File: src/rtl/sdram_arb_pkg.sv
// -----------------------------------------------------------------------------
// sdram_arb_pkg
// Shared definitions for the SDRAM write-port arbiter:
//   ADDR_W_DEF / DATA_W_DEF : default word address / pixel data widths
//   arbState_t              : 2-bit arbiter state encoding
//   oneHotToIdx()           : one-hot (up to 8 bits) to binary index
// -----------------------------------------------------------------------------
package sdram_arb_pkg;

    localparam int ADDR_W_DEF = 24;   // bank(2) + row(13) + col(9)
    localparam int DATA_W_DEF = 16;   // RGB565

    typedef enum logic [1:0] {
        ST_IDLE    = 2'd0,
        ST_ISSUE   = 2'd1,
        ST_WAIT    = 2'd2,
        ST_RELEASE = 2'd3
    } arbState_t;

    // Callers guarantee at most one bit set; an all-zero vector maps to 0.
    function automatic logic [2:0] oneHotToIdx(input logic [7:0] oneHot);
        logic [2:0] idx;
        idx = '0;
        for (int i = 0; i < 8; i++) begin
            if (oneHot[i]) begin
                idx = 3'(i);
            end
        end
        return idx;
    endfunction

endpackage

File: src/rtl/sdram_wr_arbiter_rr_pick.sv
// -----------------------------------------------------------------------------
// rr_pick
// Combinational rotate-priority encoder. Scans the request vector starting at
// rrPtr and wrapping around; the first set bit wins.
// Ports:
//   req       in   N     request vector
//   rrPtr     in   IW    index with highest priority
//   winOneHot out  N     one-hot winner (all zero when no request)
//   winIdx    out  IW    binary index of the winner
//   anyReq    out  1     at least one request present
// -----------------------------------------------------------------------------
module rr_pick
    import sdram_arb_pkg::*;
#(
    parameter int N  = 4,
    parameter int IW = 2
) (
    input  logic [N-1:0]  req,
    input  logic [IW-1:0] rrPtr,
    output logic [N-1:0]  winOneHot,
    output logic [IW-1:0] winIdx,
    output logic          anyReq
);

    logic          found;
    logic [IW-1:0] cand;

    always_comb begin
        winOneHot = '0;
        found     = 1'b0;
        cand      = '0;
        for (int i = 0; i < N; i++) begin
            // Modulo keeps the scan correct for non power-of-two client counts.
            cand = IW'((int'(rrPtr) + i) % N);
            if (!found && req[cand]) begin
                winOneHot[cand] = 1'b1;
                found           = 1'b1;
            end
        end
    end

    assign winIdx = IW'(oneHotToIdx(8'(winOneHot)));
    assign anyReq = |req;

endmodule

File: src/rtl/sdram_wr_arbiter.sv
// -----------------------------------------------------------------------------
// sdram_wr_arbiter
// Shares the single SDRAM controller write port among N_CLIENTS draw engines.
// One word per grant, round-robin between clients, with an optional per-client
// lock that keeps priority for back-to-back words.
//
// Handshake: sdram_wr_req is a level "valid" that rises one cycle after the
// registered address/data are set up and stays high until the controller
// returns a one-cycle sdram_wr_done ("ready/accepted"); the word is complete on
// the edge where both are high. sdram_wr_done is ignored in every other state.
// Clients see cli_gnt held from ISSUE through RELEASE and a one-cycle cli_done
// in RELEASE; they may change req/addr/data/lock on the edge that ends RELEASE.
//
// Ports:
//   clk, rst        clock, asynchronous active-high reset
//   en              1 = new grants allowed (in-flight word always completes)
//   cli_req/lock    per-client request and lock-for-next-word
//   cli_addr/data   packed per client, client k at [k*W +: W]
//   cli_gnt         one-hot grant, held ISSUE..RELEASE
//   cli_done        one-cycle pulse per written word
//   sdram_wr_*      registered address/data/request to the controller,
//                   sdram_wr_done is the controller completion pulse
//   busy            state != IDLE
//   timeout_err     sticky WAIT watchdog flag
//   dbgState        current arbiter state (arbState_t encoding)
//
// Configuration: define SDRAM_ARB_TIMEOUT_EN to enable a 16-bit WAIT watchdog
// that abandons a word after TIMEOUT_CYCLES WAIT cycles. Without it WAIT has
// no limit and timeout_err is tied low.
// -----------------------------------------------------------------------------
module sdram_wr_arbiter
    import sdram_arb_pkg::*;
#(
    parameter int N_CLIENTS      = 4,
    parameter int ADDR_W         = ADDR_W_DEF,
    parameter int DATA_W         = DATA_W_DEF,
    parameter int TIMEOUT_CYCLES = 1024
) (
    input  logic                          clk,
    input  logic                          rst,
    input  logic                          en,
    input  logic [N_CLIENTS-1:0]          cli_req,
    input  logic [N_CLIENTS-1:0]          cli_lock,
    input  logic [N_CLIENTS*ADDR_W-1:0]   cli_addr,
    input  logic [N_CLIENTS*DATA_W-1:0]   cli_data,
    output logic [N_CLIENTS-1:0]          cli_gnt,
    output logic [N_CLIENTS-1:0]          cli_done,
    output logic [ADDR_W-1:0]             sdram_wr_addr,
    output logic [DATA_W-1:0]             sdram_wr_data,
    output logic                          sdram_wr_req,
    input  logic                          sdram_wr_done,
    output logic                          busy,
    output logic                          timeout_err,
    output logic [1:0]                    dbgState
);

    localparam int IW = $clog2(N_CLIENTS);

    arbState_t            state;
    logic [IW-1:0]        rrPtr;
    logic [IW-1:0]        gntIdx;
    logic [IW-1:0]        pickIdx;
    logic [IW-1:0]        nextIdx;
    logic [N_CLIENTS-1:0] pickOneHot;
    logic                 anyReq;

    rr_pick #(
        .N  (N_CLIENTS),
        .IW (IW)
    ) uPick (
        .req       (cli_req),
        .rrPtr     (rrPtr),
        .winOneHot (pickOneHot),
        .winIdx    (pickIdx),
        .anyReq    (anyReq)
    );

    // Client after the current holder, wrapping for any client count.
    assign nextIdx  = (gntIdx == IW'(N_CLIENTS - 1)) ? '0 : gntIdx + 1'b1;
    assign busy     = (state != ST_IDLE);
    assign dbgState = state;

`ifdef SDRAM_ARB_TIMEOUT_EN
    localparam logic [15:0] WD_LAST = 16'(TIMEOUT_CYCLES - 1);
    logic [15:0] wdCnt;
`else
    assign timeout_err = 1'b0;
`endif

    always_ff @(posedge clk or posedge rst) begin
        if (rst) begin
            state         <= ST_IDLE;
            rrPtr         <= '0;
            gntIdx        <= '0;
            cli_gnt       <= '0;
            cli_done      <= '0;
            sdram_wr_addr <= '0;
            sdram_wr_data <= '0;
            sdram_wr_req  <= 1'b0;
`ifdef SDRAM_ARB_TIMEOUT_EN
            wdCnt         <= '0;
            timeout_err   <= 1'b0;
`endif
        end else begin
            // cli_done is a single-cycle pulse; only WAIT raises it.
            cli_done <= '0;
            case (state)
                ST_IDLE: begin
                    if (en && anyReq) begin
                        sdram_wr_addr <= cli_addr[pickIdx*ADDR_W +: ADDR_W];
                        sdram_wr_data <= cli_data[pickIdx*DATA_W +: DATA_W];
                        gntIdx        <= pickIdx;
                        cli_gnt       <= pickOneHot;
                        state         <= ST_ISSUE;
                    end
                end
                ST_ISSUE: begin
                    // Address/data have had one cycle of setup; raise the request.
                    sdram_wr_req <= 1'b1;
`ifdef SDRAM_ARB_TIMEOUT_EN
                    wdCnt        <= '0;
`endif
                    state        <= ST_WAIT;
                end
                ST_WAIT: begin
                    // Completion is checked first so it wins a tie with the watchdog.
                    if (sdram_wr_done) begin
                        sdram_wr_req <= 1'b0;
                        cli_done     <= cli_gnt;
                        state        <= ST_RELEASE;
                    end
`ifdef SDRAM_ARB_TIMEOUT_EN
                    else if (wdCnt == WD_LAST) begin
                        sdram_wr_req <= 1'b0;
                        cli_done     <= cli_gnt;
                        timeout_err  <= 1'b1;
                        state        <= ST_RELEASE;
                    end else begin
                        wdCnt <= wdCnt + 16'd1;
                    end
`endif
                end
                ST_RELEASE: begin
                    // A locking client keeps top priority for the next decision;
                    // if it also drops cli_req the scan simply moves past it.
                    rrPtr   <= cli_lock[gntIdx] ? gntIdx : nextIdx;
                    cli_gnt <= '0;
                    state   <= ST_IDLE;
                end
                default: begin
                    state <= ST_IDLE;
                end
            endcase
        end
    end

endmodule

File: config.mk
export PLATFORM = asap7
export DESIGN_NAME = sdram_wr_arbiter
export DESIGN_NICKNAME = d
export VERILOG_FILES = /design/src/rtl/sdram_arb_pkg.sv /design/src/rtl/sdram_wr_arbiter_rr_pick.sv /design/src/rtl/sdram_wr_arbiter.sv
export SDC_FILE = /design/constraint.sdc
export NUM_CORES = 1
export LEC_CHECK = 0
export BUFFER_PORTS_ARGS = -buffer_cell BUFx2_ASAP7_75t_R
export CAP_MARGIN = 20
export CORE_ASPECT_RATIO = 2
export CORE_MARGIN = 1.2
export CORE_UTILIZATION = 53
export CORNER = TC
export CTS_CLUSTER_SIZE = 16
export DETAILED_ROUTE_END_ITERATION = 16
export PLACE_DENSITY_LB_ADDON = 0.1
export SETUP_SLACK_MARGIN = 40.0
export SYNTH_ARGS = -nofsm -noshare
export SYNTH_HDL_FRONTEND = slang
export SYNTH_SLANG_ARGS = --single-unit
File: constraint.sdc
# times in ps, capacitances in fF
create_clock -name clk -period 770 [get_ports clk]
set_input_delay 38.5 -clock clk [delete_from_list [all_inputs] [get_ports clk]]
set_output_delay 38.5 -clock clk [all_outputs]
set_load 1 [all_outputs]
==> After elaboration in Yosys (flattened, before gate mapping) <==
Cells that the tools add are included.
{ "classes": {"n_shift": 2, "n_mul": 1, "order_cmp": 9, "n_eq_ne": 6, "bitwise": 3, "add_sub_neg": 4, "n_reduce_logical": 20, "mux": 39} }
{ "ops": {"columns": ["op", "count"], "rows": [
  ["96-bit by 8-bit variable part select with 24-bit output", 1],
  ["64-bit by 7-bit variable part select with 16-bit output", 1],
  ["4-bit 2-to-1 mux", 7],
  ["2-bit by 3-bit less-than comparator with 1-bit output (second input constant)", 5],
  ["1-bit 2-to-1 mux", 14],
  ["2-bit 2-to-1 mux", 6],
  ["4-bit bitwise OR", 3],
  ["1-bit binary-select mux with 2-bit select", 5],
  ["1-bit demux with 2-bit select", 4],
  ["2-bit by 1-bit greater-or-equal comparator with 1-bit output (second input constant)", 4],
  ["1-bit logical AND", 8],
  ["2-bit case mux with 4 select lines", 1],
  ["4-bit case mux with 2 select lines", 1],
  ["2-bit AND reduction", 4],
  ["2-bit equality test (second input constant)", 3],
  ["2-bit nonzero test", 3],
  ["2-bit by 1-bit adder with 2-bit output (second input constant)", 2],
  ["2-bit adder (second input constant)", 2],
  ["2-bit by 2-bit multiplier with 4-bit output (second input constant)", 1],
  ["2-bit inequality test (second input constant)", 2],
  ["4-bit OR reduction", 1],
  ["1-bit logical NOT", 3],
  ["2-bit by 1-bit equality test with 1-bit output (second input constant)", 1],
  ["2-bit logical NOT", 1],
  ["1-bit case mux with 2 select lines", 1]
]} }
{ "word_totals": {"register_bits": 55, "elab_cells": 92, "output_inout_bits": 53, "in_bits": 172} }

==> Depth between registers and ports, before layout <==
Gate-level depths: netlist of the first run.
{ "logic_depth": {"depth_word": 17, "ltp_mapped": 8, "depth_no_buf": 5} }

==> Hierarchy <==
From an unflattened synthesis of the first run, not the netlist that was laid out.
{ "hier_totals": {"cells_unflattened": 464, "area_unflattened_um2": 72.710} }
{ "by_module_without_submodules": {"columns": ["mod", "cells_each", "n_inst", "area_each_um2", "seq_area_each_um2"], "rows": [
  ["sdram_wr_arbiter", 432, 1, 69.459, 20.849],
  ["rr_pick", 32, 1, 3.251, 0.000]
]} }

==> Worst setup path before layout of the first run <==
Ideal clock, no wire load.
{ "synth_timing": {"kind": "register -> register", "start": "register rrPtr[0]", "end": "register sdram_wr_addr[16]", "stages_incl_launch_ff": 8, "t_arrival_ps": 279.1, "setup_ps": 8.7, "synth_period_minus_slack_ps": 287.8, "required_time_ps": 761.3, "setup_slack_ps": 482.2, "n_path_buf": 3, "path_cell_list": "DFFASRHQNx1 BUFx6f AO22x1 BUFx2 BUFx2 OA211x2 AO21x1 OA222x2"} }
{ "synth_via": {"elab_chain_cells": 17, "elab_cells_between_ends": 52, "cone_classes": "add/sub: 3; mul: 1; order compare: 8; shift: 1; mux: 26; bitwise: 3; reduce/logical: 10"} }
{ "synth_rtl": {"columns": ["element", "line", "text"], "rows": [
  ["start, declared", "sdram_wr_arbiter.sv:60", "logic [IW-1:0] rrPtr;"],
  ["start signal, assigned", "sdram_wr_arbiter.sv:146", "rrPtr <= cli_lock[gntIdx] ? gntIdx : nextIdx;"],
  ["branches (longest 11 deep; another with 2-bit by 3-bit less-than comparator with 1-bit output)", null, null],
  ["4-bit 2-to-1 mux *", "sdram_wr_arbiter_rr_pick.sv:35", "if (!found && req[cand]) begin"],
  ["1-bit 2-to-1 mux", "sdram_arb_pkg.sv:25", "if (oneHot[i]) begin"],
  ["2-bit 2-to-1 mux", "sdram_arb_pkg.sv:25", null],
  ["2-bit 2-to-1 mux *", "sdram_arb_pkg.sv:25", null],
  ["2-bit by 2-bit multiplier with 4-bit output *", "sdram_wr_arbiter.sv:110", "sdram_wr_addr <= cli_addr[pickIdx*ADDR_W +: ADDR_W];"],
  ["96-bit by 8-bit variable part select with 24-bit output *", "sdram_wr_arbiter.sv:110", null],
  ["end signal, assigned", "sdram_wr_arbiter.sv:110", null],
  ["end, declared", "sdram_wr_arbiter.sv:48", "output logic [ADDR_W-1:0] sdram_wr_addr,"]
]} }
Mark *: on every way between the ends. The select of a mux whose other input is x is not followed.
A chain may end at the register's enable or synchronous reset.

==> Final worst setup path of the first run <==
{ "layout_timing": {"start": "register rrPtr[1]", "end": "register sdram_wr_addr[13]"} }
Same word-level chain as after synthesis.

==> run summary, run 1 <==
outcome = finished, final reports clean
XOR/XNOR Fraction of Synth Area = 0.258%
via count = 6,089
htree depth = 2
P_int = 337 uW
Pleak = 0.0555 uW
vias in the first global route = 5,461
Area Overhead vs Synth = 29.2%
die height = 17.7 um
Die ar. = 178 um^2
clock power share = 8.8%
Clock Path Buffers = 2
share of cells above drive strength 1 = 59.7%
CP max FO = 21
simple logic cell fraction of the synthesized area = 11.0%
Pre-Repair DR Iteration Count = 4
top-area cell type share of the netlist area = 33.6%
io pins = 225
worst min-delay path category = input port to flop
GR Util M4 = 4.11%
pwr dens = 6960 mW/mm^2
crit path kind = flop to flop
GR Util M2 = 26.8%
TritonCTS Buffers = 5
Max rail drop VDD = 2.05 mV
CTS tree = done
Starting DRT DRC Count = 229
residual DRC count = 0
antenna cell count = 0
Tcrit/Tclk final = 61.4%
post_cts resized = 0
largest net degree at the start of global routing = 60
Clk Latency, worst-skew pair = 61 ps
busiest grt layer = M2
synthesized instance count = 465
Max-cap violations = 0
synthesized-area fraction occupied by adder cells = 0%
Seq cells post-synth = 55
largest family of logic cells by synthesized area = compound AO/OA/AOI/OAI gates
Synth area leader = DFFASRHQNx1
Reg power frac = 30.0%
relative slew slack = 20.6%
core area = 114 um^2
final non-filler cell total = 804
Layout Skew = 4.09 ps
CTS Hold Bufs = 0
Reg clk slew, reported paths = 33 ps
Compound-Gate Fraction of Synth Area = 42.1%
post-DR wirelength/cell = 2.35 um
Peak Freq = 2120 MHz
synth warn = 1
first-pass GRT wire length = 2830 um
Post-DP HPWL = 1360 um
Cell variety after synth = 33
Gate power share = 61.2%
Tightest Pin Transition = 254 ps
Via-to-Cell Ratio = 7.57
routed wire length = 1890 um
Cells after DPL = 796
Final Hold Vio Count = 0
Final Max Slew Viols = 0
Period minus WS final = 472 ps
critical path arrival = 517 ps
CP Capture Type = flop
Clock Tree Root = BUFx4
Mapped Area = 62.1 um^2
Sw Share = 39.5%
Final setup violation count = 0
Hold Slack = 1.78 ps
sequential element share of the synthesized area = 33.6%
worst path required time = 814 ps
CTS Sinks = 55
mean area per synthesized cell = 0.134 um^2
GR Util M3 = 23.3%
Die X-Extent = 10.1 um
TNS Setup = 0 ps
Initial Utilization = 54.3%
PortBufs = 223
Layout Nets = 863
Startpoint Class = flop
Site Rows = 56
net switching power = 221 uW
RSZ-0062 raised after global routing = false
setup bufs post-CTS = 0
ranking of synthesized cells by area = DFFASRHQNx1 (34%), OA211x2 (23%), OR4x1 (6.1%), OA222x2 (5.9%), BUFx2 (5.4%)
GRT Total Usage = 12.3%
global placement routability congestion = 0.598
total grt overflow = 0
post-route antenna net violation count = 0
## cell type report
type	count	area (um^2)
fill	681	34.1
multi-input combinational	285	33.1
timing repair buffer	228	16.7
clock buffer	6	0.714
tie	56	2.45
sequential	55	20.8
inverter	60	2.68
clock inverter	2	0.423
tap	112	3.27
## power by group through the flow
stage               clock [uW]  sequential, uW  combinational [uW]
floorplan                    0             159                 290
global placement             0             170                 337
detailed placement           0             170                 339
CTS                       49.1             168                 340
global route              51.3             170                 356
finish                    48.8             168                 342
## kinds of logic (layout without fill, tap and decap cells)
| family | count (synthesis) | count (layout) |
|---|---|---|
| buffers and inverters | 123 | 296 |
| other | 2 | 56 |
| AND/OR/NAND/NOR | 70 | 70 |
| XOR/XNOR | 1 | 1 |
| AO/OA/AOI/OAI | 214 | 214 |
| flip-flops | 55 | 55 |
## layout by cell type (no fill, tap or decap), types with 3 or more instances in the layout
cell	n
OA222x2	21
AND3x1	3
BUFx4	5
OR4x1	37
OA211x2	120
AO21x1	32
OAI21x1	5
BUFx2	223
NAND2x1	8
OR3x1	6
TIEHIx1	55
BUFx3	5
INVx1	57
OA21x2	5
OA22x2	21
NOR2x1	11
DFFASRHQNx1	55
## final timing paths
check | from | endpoint | slack [ps] | cells past startpoint
min in group asynchronous | rst | sdram_wr_addr[7] | 29 | 2
max reg2reg | rrPtr[1] | sdram_wr_addr[13] | 298 | 5
max in group asynchronous | rst | sdram_wr_addr[22] | 687 | 2
max | rrPtr[1] | sdram_wr_addr[13] | 298 | 5
min | sdram_wr_done | sdram_wr_req | 2 | 3
min reg2reg | sdram_wr_req | sdram_wr_req | 61 | 1
## worst max-delay path, stage by stage (launching register included)
cell,delay [ps]
DFFASRHQNx1,98
INVx2,33
AO21x1,28
AOI211x1,100
NAND2x1,134
OA222x2,55
## metal layers
layer  share of wire (%)  up-vias  routed length (um)
M6                     0        2                   0
M3                    46      644                 866
M7                     0        -                   0
M2                    30     3112                 575
M4                    15      152                 282
M1                     -     2177                   -
M5                   8.8        2                 166
## stage by stage
stage / utilization, % / total power (uW) / setup slack [ps] / instance area (um^2)
final: 70.2 / 558 / 298 / 80.2
after global placement: 69.2 / 507 / 306 / 79.1
after detailed placement: 69.2 / 509 / 303 / 79.1
after floorplan: - / 449 / 482 / 64.5
after CTS: 70.2 / 557 / 300 / 80.2
after global routing: 70.2 / 577 / 277 / 80.2
## state kept, by name, summed over array words and instances (netlist names)
name and cells:
cli_done 4, cli_gnt 4, dbgState 2, gntIdx 2
rrPtr 2, sdram_wr_addr 24, sdram_wr_data 16, sdram_wr_req 1
## cells in the mapped netlist (all sizes together)
library cell / count
AND2: 2
AND3: 3
AO21: 32
AO211: 1
AO22: 2
AO221: 2
AOI21: 2
AOI211: 1
AOI22: 1
AOI221: 1
BUF: 63
DFFASRHQN: 55
INV: 60
NAND2: 9
NOR2: 11
OA21: 5
OA211: 120
OA22: 21
OA222: 21
OAI21: 5
OR2: 2
OR3: 6
OR4: 37
TIEHI: 1
TIELO: 1
XOR2: 1
(Power assumes the default switching activity.)
==> run 2: changes to the inputs <==
CORE_UTILIZATION = 45   (was 53)
clock period = 399 ps   (was 770 ps; I/O delays follow)
==> run 2 against run 1 <==
Compared with the run above: global-route usage down 1.0 points; cell area up 1.1%; cell count up 2.4%; utilization down 9.6 points; first-iteration DRC count up 2.2%; wire length up 4.3%; critical path type unchanged.
==> run summary, run 2 (synthesized netlist as in run 1, its figures left out) <==
PortBufs = 223 (unchanged)
CTS Hold Bufs = 3 (+3)
Tcrit/Tclk final = 87.5% (+26 points)
Layout Nets = 875 (+1.4%)
via count = 6,046 (-0.71%)
biggest regs = sdram_wr_addr: 24 flops, sdram_wr_data: 16 flops
htree depth = 2 (unchanged)
vias in the first global route = 5,722 (+4.8%)
Tightest Pin Transition = 269 ps (+15.0 ps)
Period minus WS final = 349 ps (-123 ps)
largest net degree at the start of global routing = 56 (-6.7%)
global placement routability congestion = 0.571 (-4.6%)
Top reg by flops = sdram_wr_addr
worst r2r src = rrPtr[0]
io pins = 225 (unchanged)
outcome = finished, final reports clean
core area = 134 um^2 (+17%)
R2R depth = 5 (unchanged)
M4 routed WL = 216 um (-23%)
GRT Total Usage = 11.3% (-1.0 points)
Sw Share = 39.5% (-0.050 points)
Final Hold Vio Count = 0 (unchanged)
Hold Slack = 3.44 ps (+1.66 ps)
Initial Utilization = 46.4% (-7.9 points)
relative slew slack = 15.9% (-4.7 points)
total grt overflow = 0 (unchanged)
pwr dens = 13,200 mW/mm^2 (+90%)
Site Rows = 60 (+7.1%)
setup bufs post-CTS = 0 (unchanged)
CTS tree = done
Clock Path Buffers = 2 (unchanged)
residual DRC count = 0 (unchanged)
Crit. Startpoint = rrPtr[0]
Worst Hold Depth = 3 (unchanged)
share of cells above drive strength 1 = 60.3% (+0.63 points)
Pre-Repair DR Iteration Count = 4 (unchanged)
post-DR wirelength/cell = 2.40 um (+1.9%)
first-pass GRT wire length = 2970 um (+4.8%)
worst min-delay path category = input port to flop
antenna cell count = 0 (unchanged)
CP Cell Sequence = AOI221x1 > BUFx3 > OA211x2 > OR4x1 > OA211x2
Post-DP HPWL = 1500 um (+10%)
leading cell type in the layout, fill and taps excluded = BUFx2
Die ar. = 204 um^2 (+14%)
Max-cap violations = 0 (unchanged)
Starting DRT DRC Count = 234 (+2.2%)
post-route antenna net violation count = 0 (unchanged)
Peak Freq = 2860 MHz (+35%)
Via-to-Cell Ratio = 7.35 (-3.0%)
max reg flops = 24 (unchanged)
HP Start = cli_data[61]
Final setup violation count = 0 (unchanged)
CP Capture Type = flop
Layout Skew = 4.13 ps (+0.0478 ps)
clock power share = 7.4% (-1.4 points)
routed wl M3 = 983 um (+14%)
die height = 19.0 um (+7.4%)
routed wire length = 1970 um (+4.3%)
Pleak = 0.0567 uW (+2.1%)
Startpoint Class = flop
slowest stage delay, CP = 102 ps (-32 ps)
Clock Tree Root = BUFx4
worst path required time = 455 ps (-360 ps)
RSZ-0062 raised after global routing = false
Reg power frac = 30.1% (about the same)
TNS Setup = 0 ps (unchanged)
Die X-Extent = 10.7 um (+6.5%)
P_int = 650 uW (+93%)
Reg clk slew, reported paths = 32 ps (about the same)
net switching power = 424 uW (+92%)
most frequent cells in the layout = BUFx2 (226), OA211x2 (120), INVx1 (57)
Gate power share = 62.5% (+1.3 points)
post_cts resized = 0 (unchanged)
critical path arrival = 405 ps (-112 ps)
Crit path top cell by count = OA211x2
CP max FO = 38 (+81%)
TritonCTS Buffers = 5 (unchanged)
Clk Latency, worst-skew pair = 60 ps (about the same)
Final Max Slew Viols = 0 (unchanged)
CP max stage cell = DFFASRHQNx1
Area Overhead vs Synth = 30.6%
Max rail drop VDD = 3.66 mV (+79%)
CTS Sinks = 55 (unchanged)
crit path kind = flop to flop
DRT M2 WL = 614 um (+6.8%)
[run 2: path summary, 6_finish.rpt]
path / slack [ps] / end
min in group asynchronous: 7 / sdram_wr_addr[20]
max reg2reg: 50 / sdram_wr_addr[18]
max: 50 / sdram_wr_addr[18]
min reg2reg: 60 / sdram_wr_req
min: 3 / sdram_wr_data[13]
max in group asynchronous: 326 / cli_done[3]
[run 2: final cells by class]
type / count / area, um^2
flip-flops and latches: 55 / 20.8
well taps: 120 / 3.50
inverters: 60 / 2.68
multi-input cells: 285 / 33.1
repair buffers: 240 / 17.8
clock buffers: 5 / 0.510
fillers: 764 / 52.7
clock inverters: 2 / 0.160
tie cells: 56 / 2.45
[run 2: power by group through the flow]
| stage | registers [uW] | clock network [uW] | logic, uW |
|---|---|---|---|
| floorplan | 308 | 0 | 559 |
| global placement | 328 | 0 | 665 |
| detailed placement | 329 | 0 | 669 |
| CTS | 323 | 80.4 | 672 |
| global route | 328 | 84.6 | 702 |
| finish | 323 | 79.4 | 671 |
[run 2: stage by stage]
stage / std cells / setup slack, ps / cell area (um^2) / total power (uW) / util [%]
detailed placement: 813 / 59.6 / 80.2 / 998 / 59.9
floorplan: 519 / 111 / 64.5 / 866 / -
finish: 823 / 49.9 / 81.1 / 1070 / 60.6
CTS: 823 / 54.6 / 81.1 / 1080 / 60.6
global route: 823 / 43.3 / 81.1 / 1110 / 60.6
global placement: 813 / 66.0 / 80.2 / 993 / 59.9
[run 2: metal layers]
layer  GRT usage, %  share of wire [%]
M7                0                  0
M6                0                  0
M5             6.00                8.0
M4             2.94                 11
M3             23.2                 50
M2             22.9                 31
[run 2: worst max-delay path, delay by kind of cell (launching register included)]
kind            cells  cell delay [ps]
compound gates      3              138
simple gates        1               38
flops               1              102
buf+inv             1               54
==> run 3: changes to the inputs <==
CORE_ASPECT_RATIO = default   (was 2)
==> run 3 against run 2 <==
Compared with the run above: the run now ends with hold timing unresolved; hold slack lost 3.4 ps; cell count increased by 0.36%; utilization grew 2.1 points; fmax is 0.48% lower; clock skew down 0.34 ps; critical path depth grew 1; critical path type unchanged; highest routed layer unchanged.
==> run summary, run 3 (synthesized netlist as in run 1, its figures left out) <==
vias in the first global route = 5,776 (+0.94%)
antenna cell count = 0 (unchanged)
Die ar. = 200 um^2 (-1.7%)
die height = 14.1 um (-26%)
Final Hold Vio Count = 1 (+1)
Tightest Pin Transition = 170 ps (-99.1 ps)
final non-filler cell total = 826 (+0.36%)
leading cell type in the layout, fill and taps excluded = BUFx2
TritonCTS Buffers = 5 (unchanged)
Hold Slack = -0.00593 ps (-3.44 ps)
Sw Share = 39.4% (-0.13 points)
Layout Skew = 3.79 ps (-0.340 ps)
Fillers = 746 (-2.4%)
largest net degree at the start of global routing = 44 (-21%)
Starting DRT DRC Count = 148 (-37%)
Startpoint Class = flop
Initial Utilization = 47.0% (+0.55 points)
Period minus WS final = 351 ps (+1.70 ps)
core area = 132 um^2 (-1.2%)
critical path arrival = 397 ps (-8 ps)
slowest stage delay, CP = 102 ps (about the same)
max reg flops = 24 (unchanged)
Max rail drop VDD = 4.26 mV (+16%)
via count = 6,372 (+5.4%)
delay-heaviest family, CP = compound AO/OA/AOI/OAI gates
Top reg by flops = sdram_wr_addr
Pleak = 0.0595 uW (+4.9%)
Gate power share = 63.0% (+0.5 points)
outcome = complete, but fails checks
Via-to-Cell Ratio = 7.71 (+5.0%)
Final setup violation count = 0 (unchanged)
Pre-Repair DR Iteration Count = 4 (unchanged)
io pins = 225 (unchanged)
first-pass GRT wire length = 2930 um (-1.2%)
CP max FO = 43 (+13%)
biggest regs = sdram_wr_addr: 24 flops, sdram_wr_data: 16 flops
Reg power frac = 29.5% (-0.6 points)
Layout Nets = 914 (+4.5%)
global placement routability congestion = 0.603 (+5.7%)
P_int = 656 uW (+0.98%)
worst min-delay path category = input port to async pin
crit path kind = flop to flop
Clock Tree Root = BUFx4
GRT Total Usage = 11.5% (+0.22 points)
post-DR wirelength/cell = 2.39 um (-0.16%)
failing checks = hold timing
net switching power = 426 uW (+0.46%)
Cells after DPL = 779 (-4.2%)
multi-input logic area = 33.2 um^2 (about the same)
design area = 82.9 um^2 (+2.3%)
CTS tree = done
Reg area = 20.8 um^2 (unchanged)
worst path required time = 445 ps (-10 ps)
Clock Path Buffers = 2 (unchanged)
CP max stage cell = DFFASRHQNx1
PortBufs = 223 (unchanged)
fin util = 62.7% (+2.1 points)
post-route antenna net violation count = 0 (unchanged)
clock power share = 7.4% (about the same)
Site Rows = 42 (-30%)
Tcrit/Tclk final = 87.9% (+0.43 points)
Die X-Extent = 14.1 um (+32%)
Post-DP Area = 79.3 um^2 (-1.1%)
Reg clk slew, reported paths = 32 ps (about the same)
RSZ-0062 raised after global routing = false
routed wire length = 1980 um (+0.20%)
Clk Latency, worst-skew pair = 61 ps (about the same)
pwr dens = 13,000 mW/mm^2 (-1.5%)
total grt overflow = 0 (unchanged)
most frequent cells in the layout = BUFx2 (263), OA211x2 (120), INVx1 (57)
CP Capture Type = flop
Peak Freq = 2850 MHz (-0.48%)
relative slew slack = 46.9% (+31 points)
Final Max Slew Viols = 0 (unchanged)
TNS Setup = 0 ps (unchanged)
Max-cap violations = 0 (unchanged)
share of cells above drive strength 1 = 62.5% (+2.2 points)
Post-DP HPWL = 1420 um (-5.4%)
residual DRC count = 0 (unchanged)
Reg2Reg Setup Slack = 48 ps (-2 ps)
Area Overhead vs Synth = 33.5%
htree depth = 2 (unchanged)
CP Cell Sequence = NAND2x2 > OA211x2 > OA21x2 > BUFx6f > OA22x2 > OA222x2
Worst Path Buf+Inv = 1 (unchanged)
CTS Sinks = 55 (unchanged)
[run 3: changes by cell type in the layout (fill, tap and decap cells not counted)]
cell	change
AO21x2	+1
BUFx3	+2
AO21x1	-1
BUFx2	+37
[run 3: per-layer routing]
metal | vias up | GRT usage, % | wire [um]
M4 | 132 | 4.69 | 309
M3 | 617 | 20.7 | 870
M5 | 0 | 5.55 | 156
M2 | 3345 | 26.0 | 639
M6 | 0 | 0 | 0
M7 | - | 0 | 0
M1 | 2278 | - | -
[run 3: worst min-delay path, stage by stage]
cell and delay [ps]:
BUFx2 15, BUFx2 18, INVx2 54
[run 3: through the flow]
step	total power [uW]	setup WS, ps	hold slack [ps]
floorplan	866	111	36.2
global placement	991	60.7	53.8
detailed placement	998	55.2	55.2
CTS	1080	54.4	0.0398
global route	1120	43.7	0.156
finish	1080	48.2	-0.00593
[run 3: layout make-up]
cell class | count | share of cell area, %
multi-input cells | 285 | 40.0
clock buffers | 5 | 0.615
repair buffers | 279 | 24.9
well taps | 84 | 2.95
tie cells | 56 | 2.95
clock inverters | 2 | 0.193
flip-flops and latches | 55 | 25.1
inverters | 60 | 3.23
[run 3: final timing paths]
path,startpoint,end,cells past startpoint
max,rrPtr[0],sdram_wr_addr[21],6
min,rst,sdram_wr_addr[3],3
max reg2reg,rrPtr[0],sdram_wr_addr[21],6
min reg2reg,sdram_wr_req,sdram_wr_req,1
max in group asynchronous,rst,cli_done[0],4
min in group clk,cli_data[14],sdram_wr_data[14],3
[run 3: repair_timing]
action / 4_1_cts / 5_1_grt
resized for setup: 0 / 1
setup buffers: 0 / 0
setup endpoints to repair: 0 / 2
hold endpoints to repair: 43 / 17
hold buffers: 10 / 30
[run 3: power groups by stage]
stage	logic (uW)	clock network, uW	registers (uW)
2_1_floorplan	559	0	308
4_1_cts	677	81.1	320
5_1_grt	715	85.6	324
3_5_place_dp	673	0	325
6_report	682	80.3	320
3_3_place_gp	667	0	324
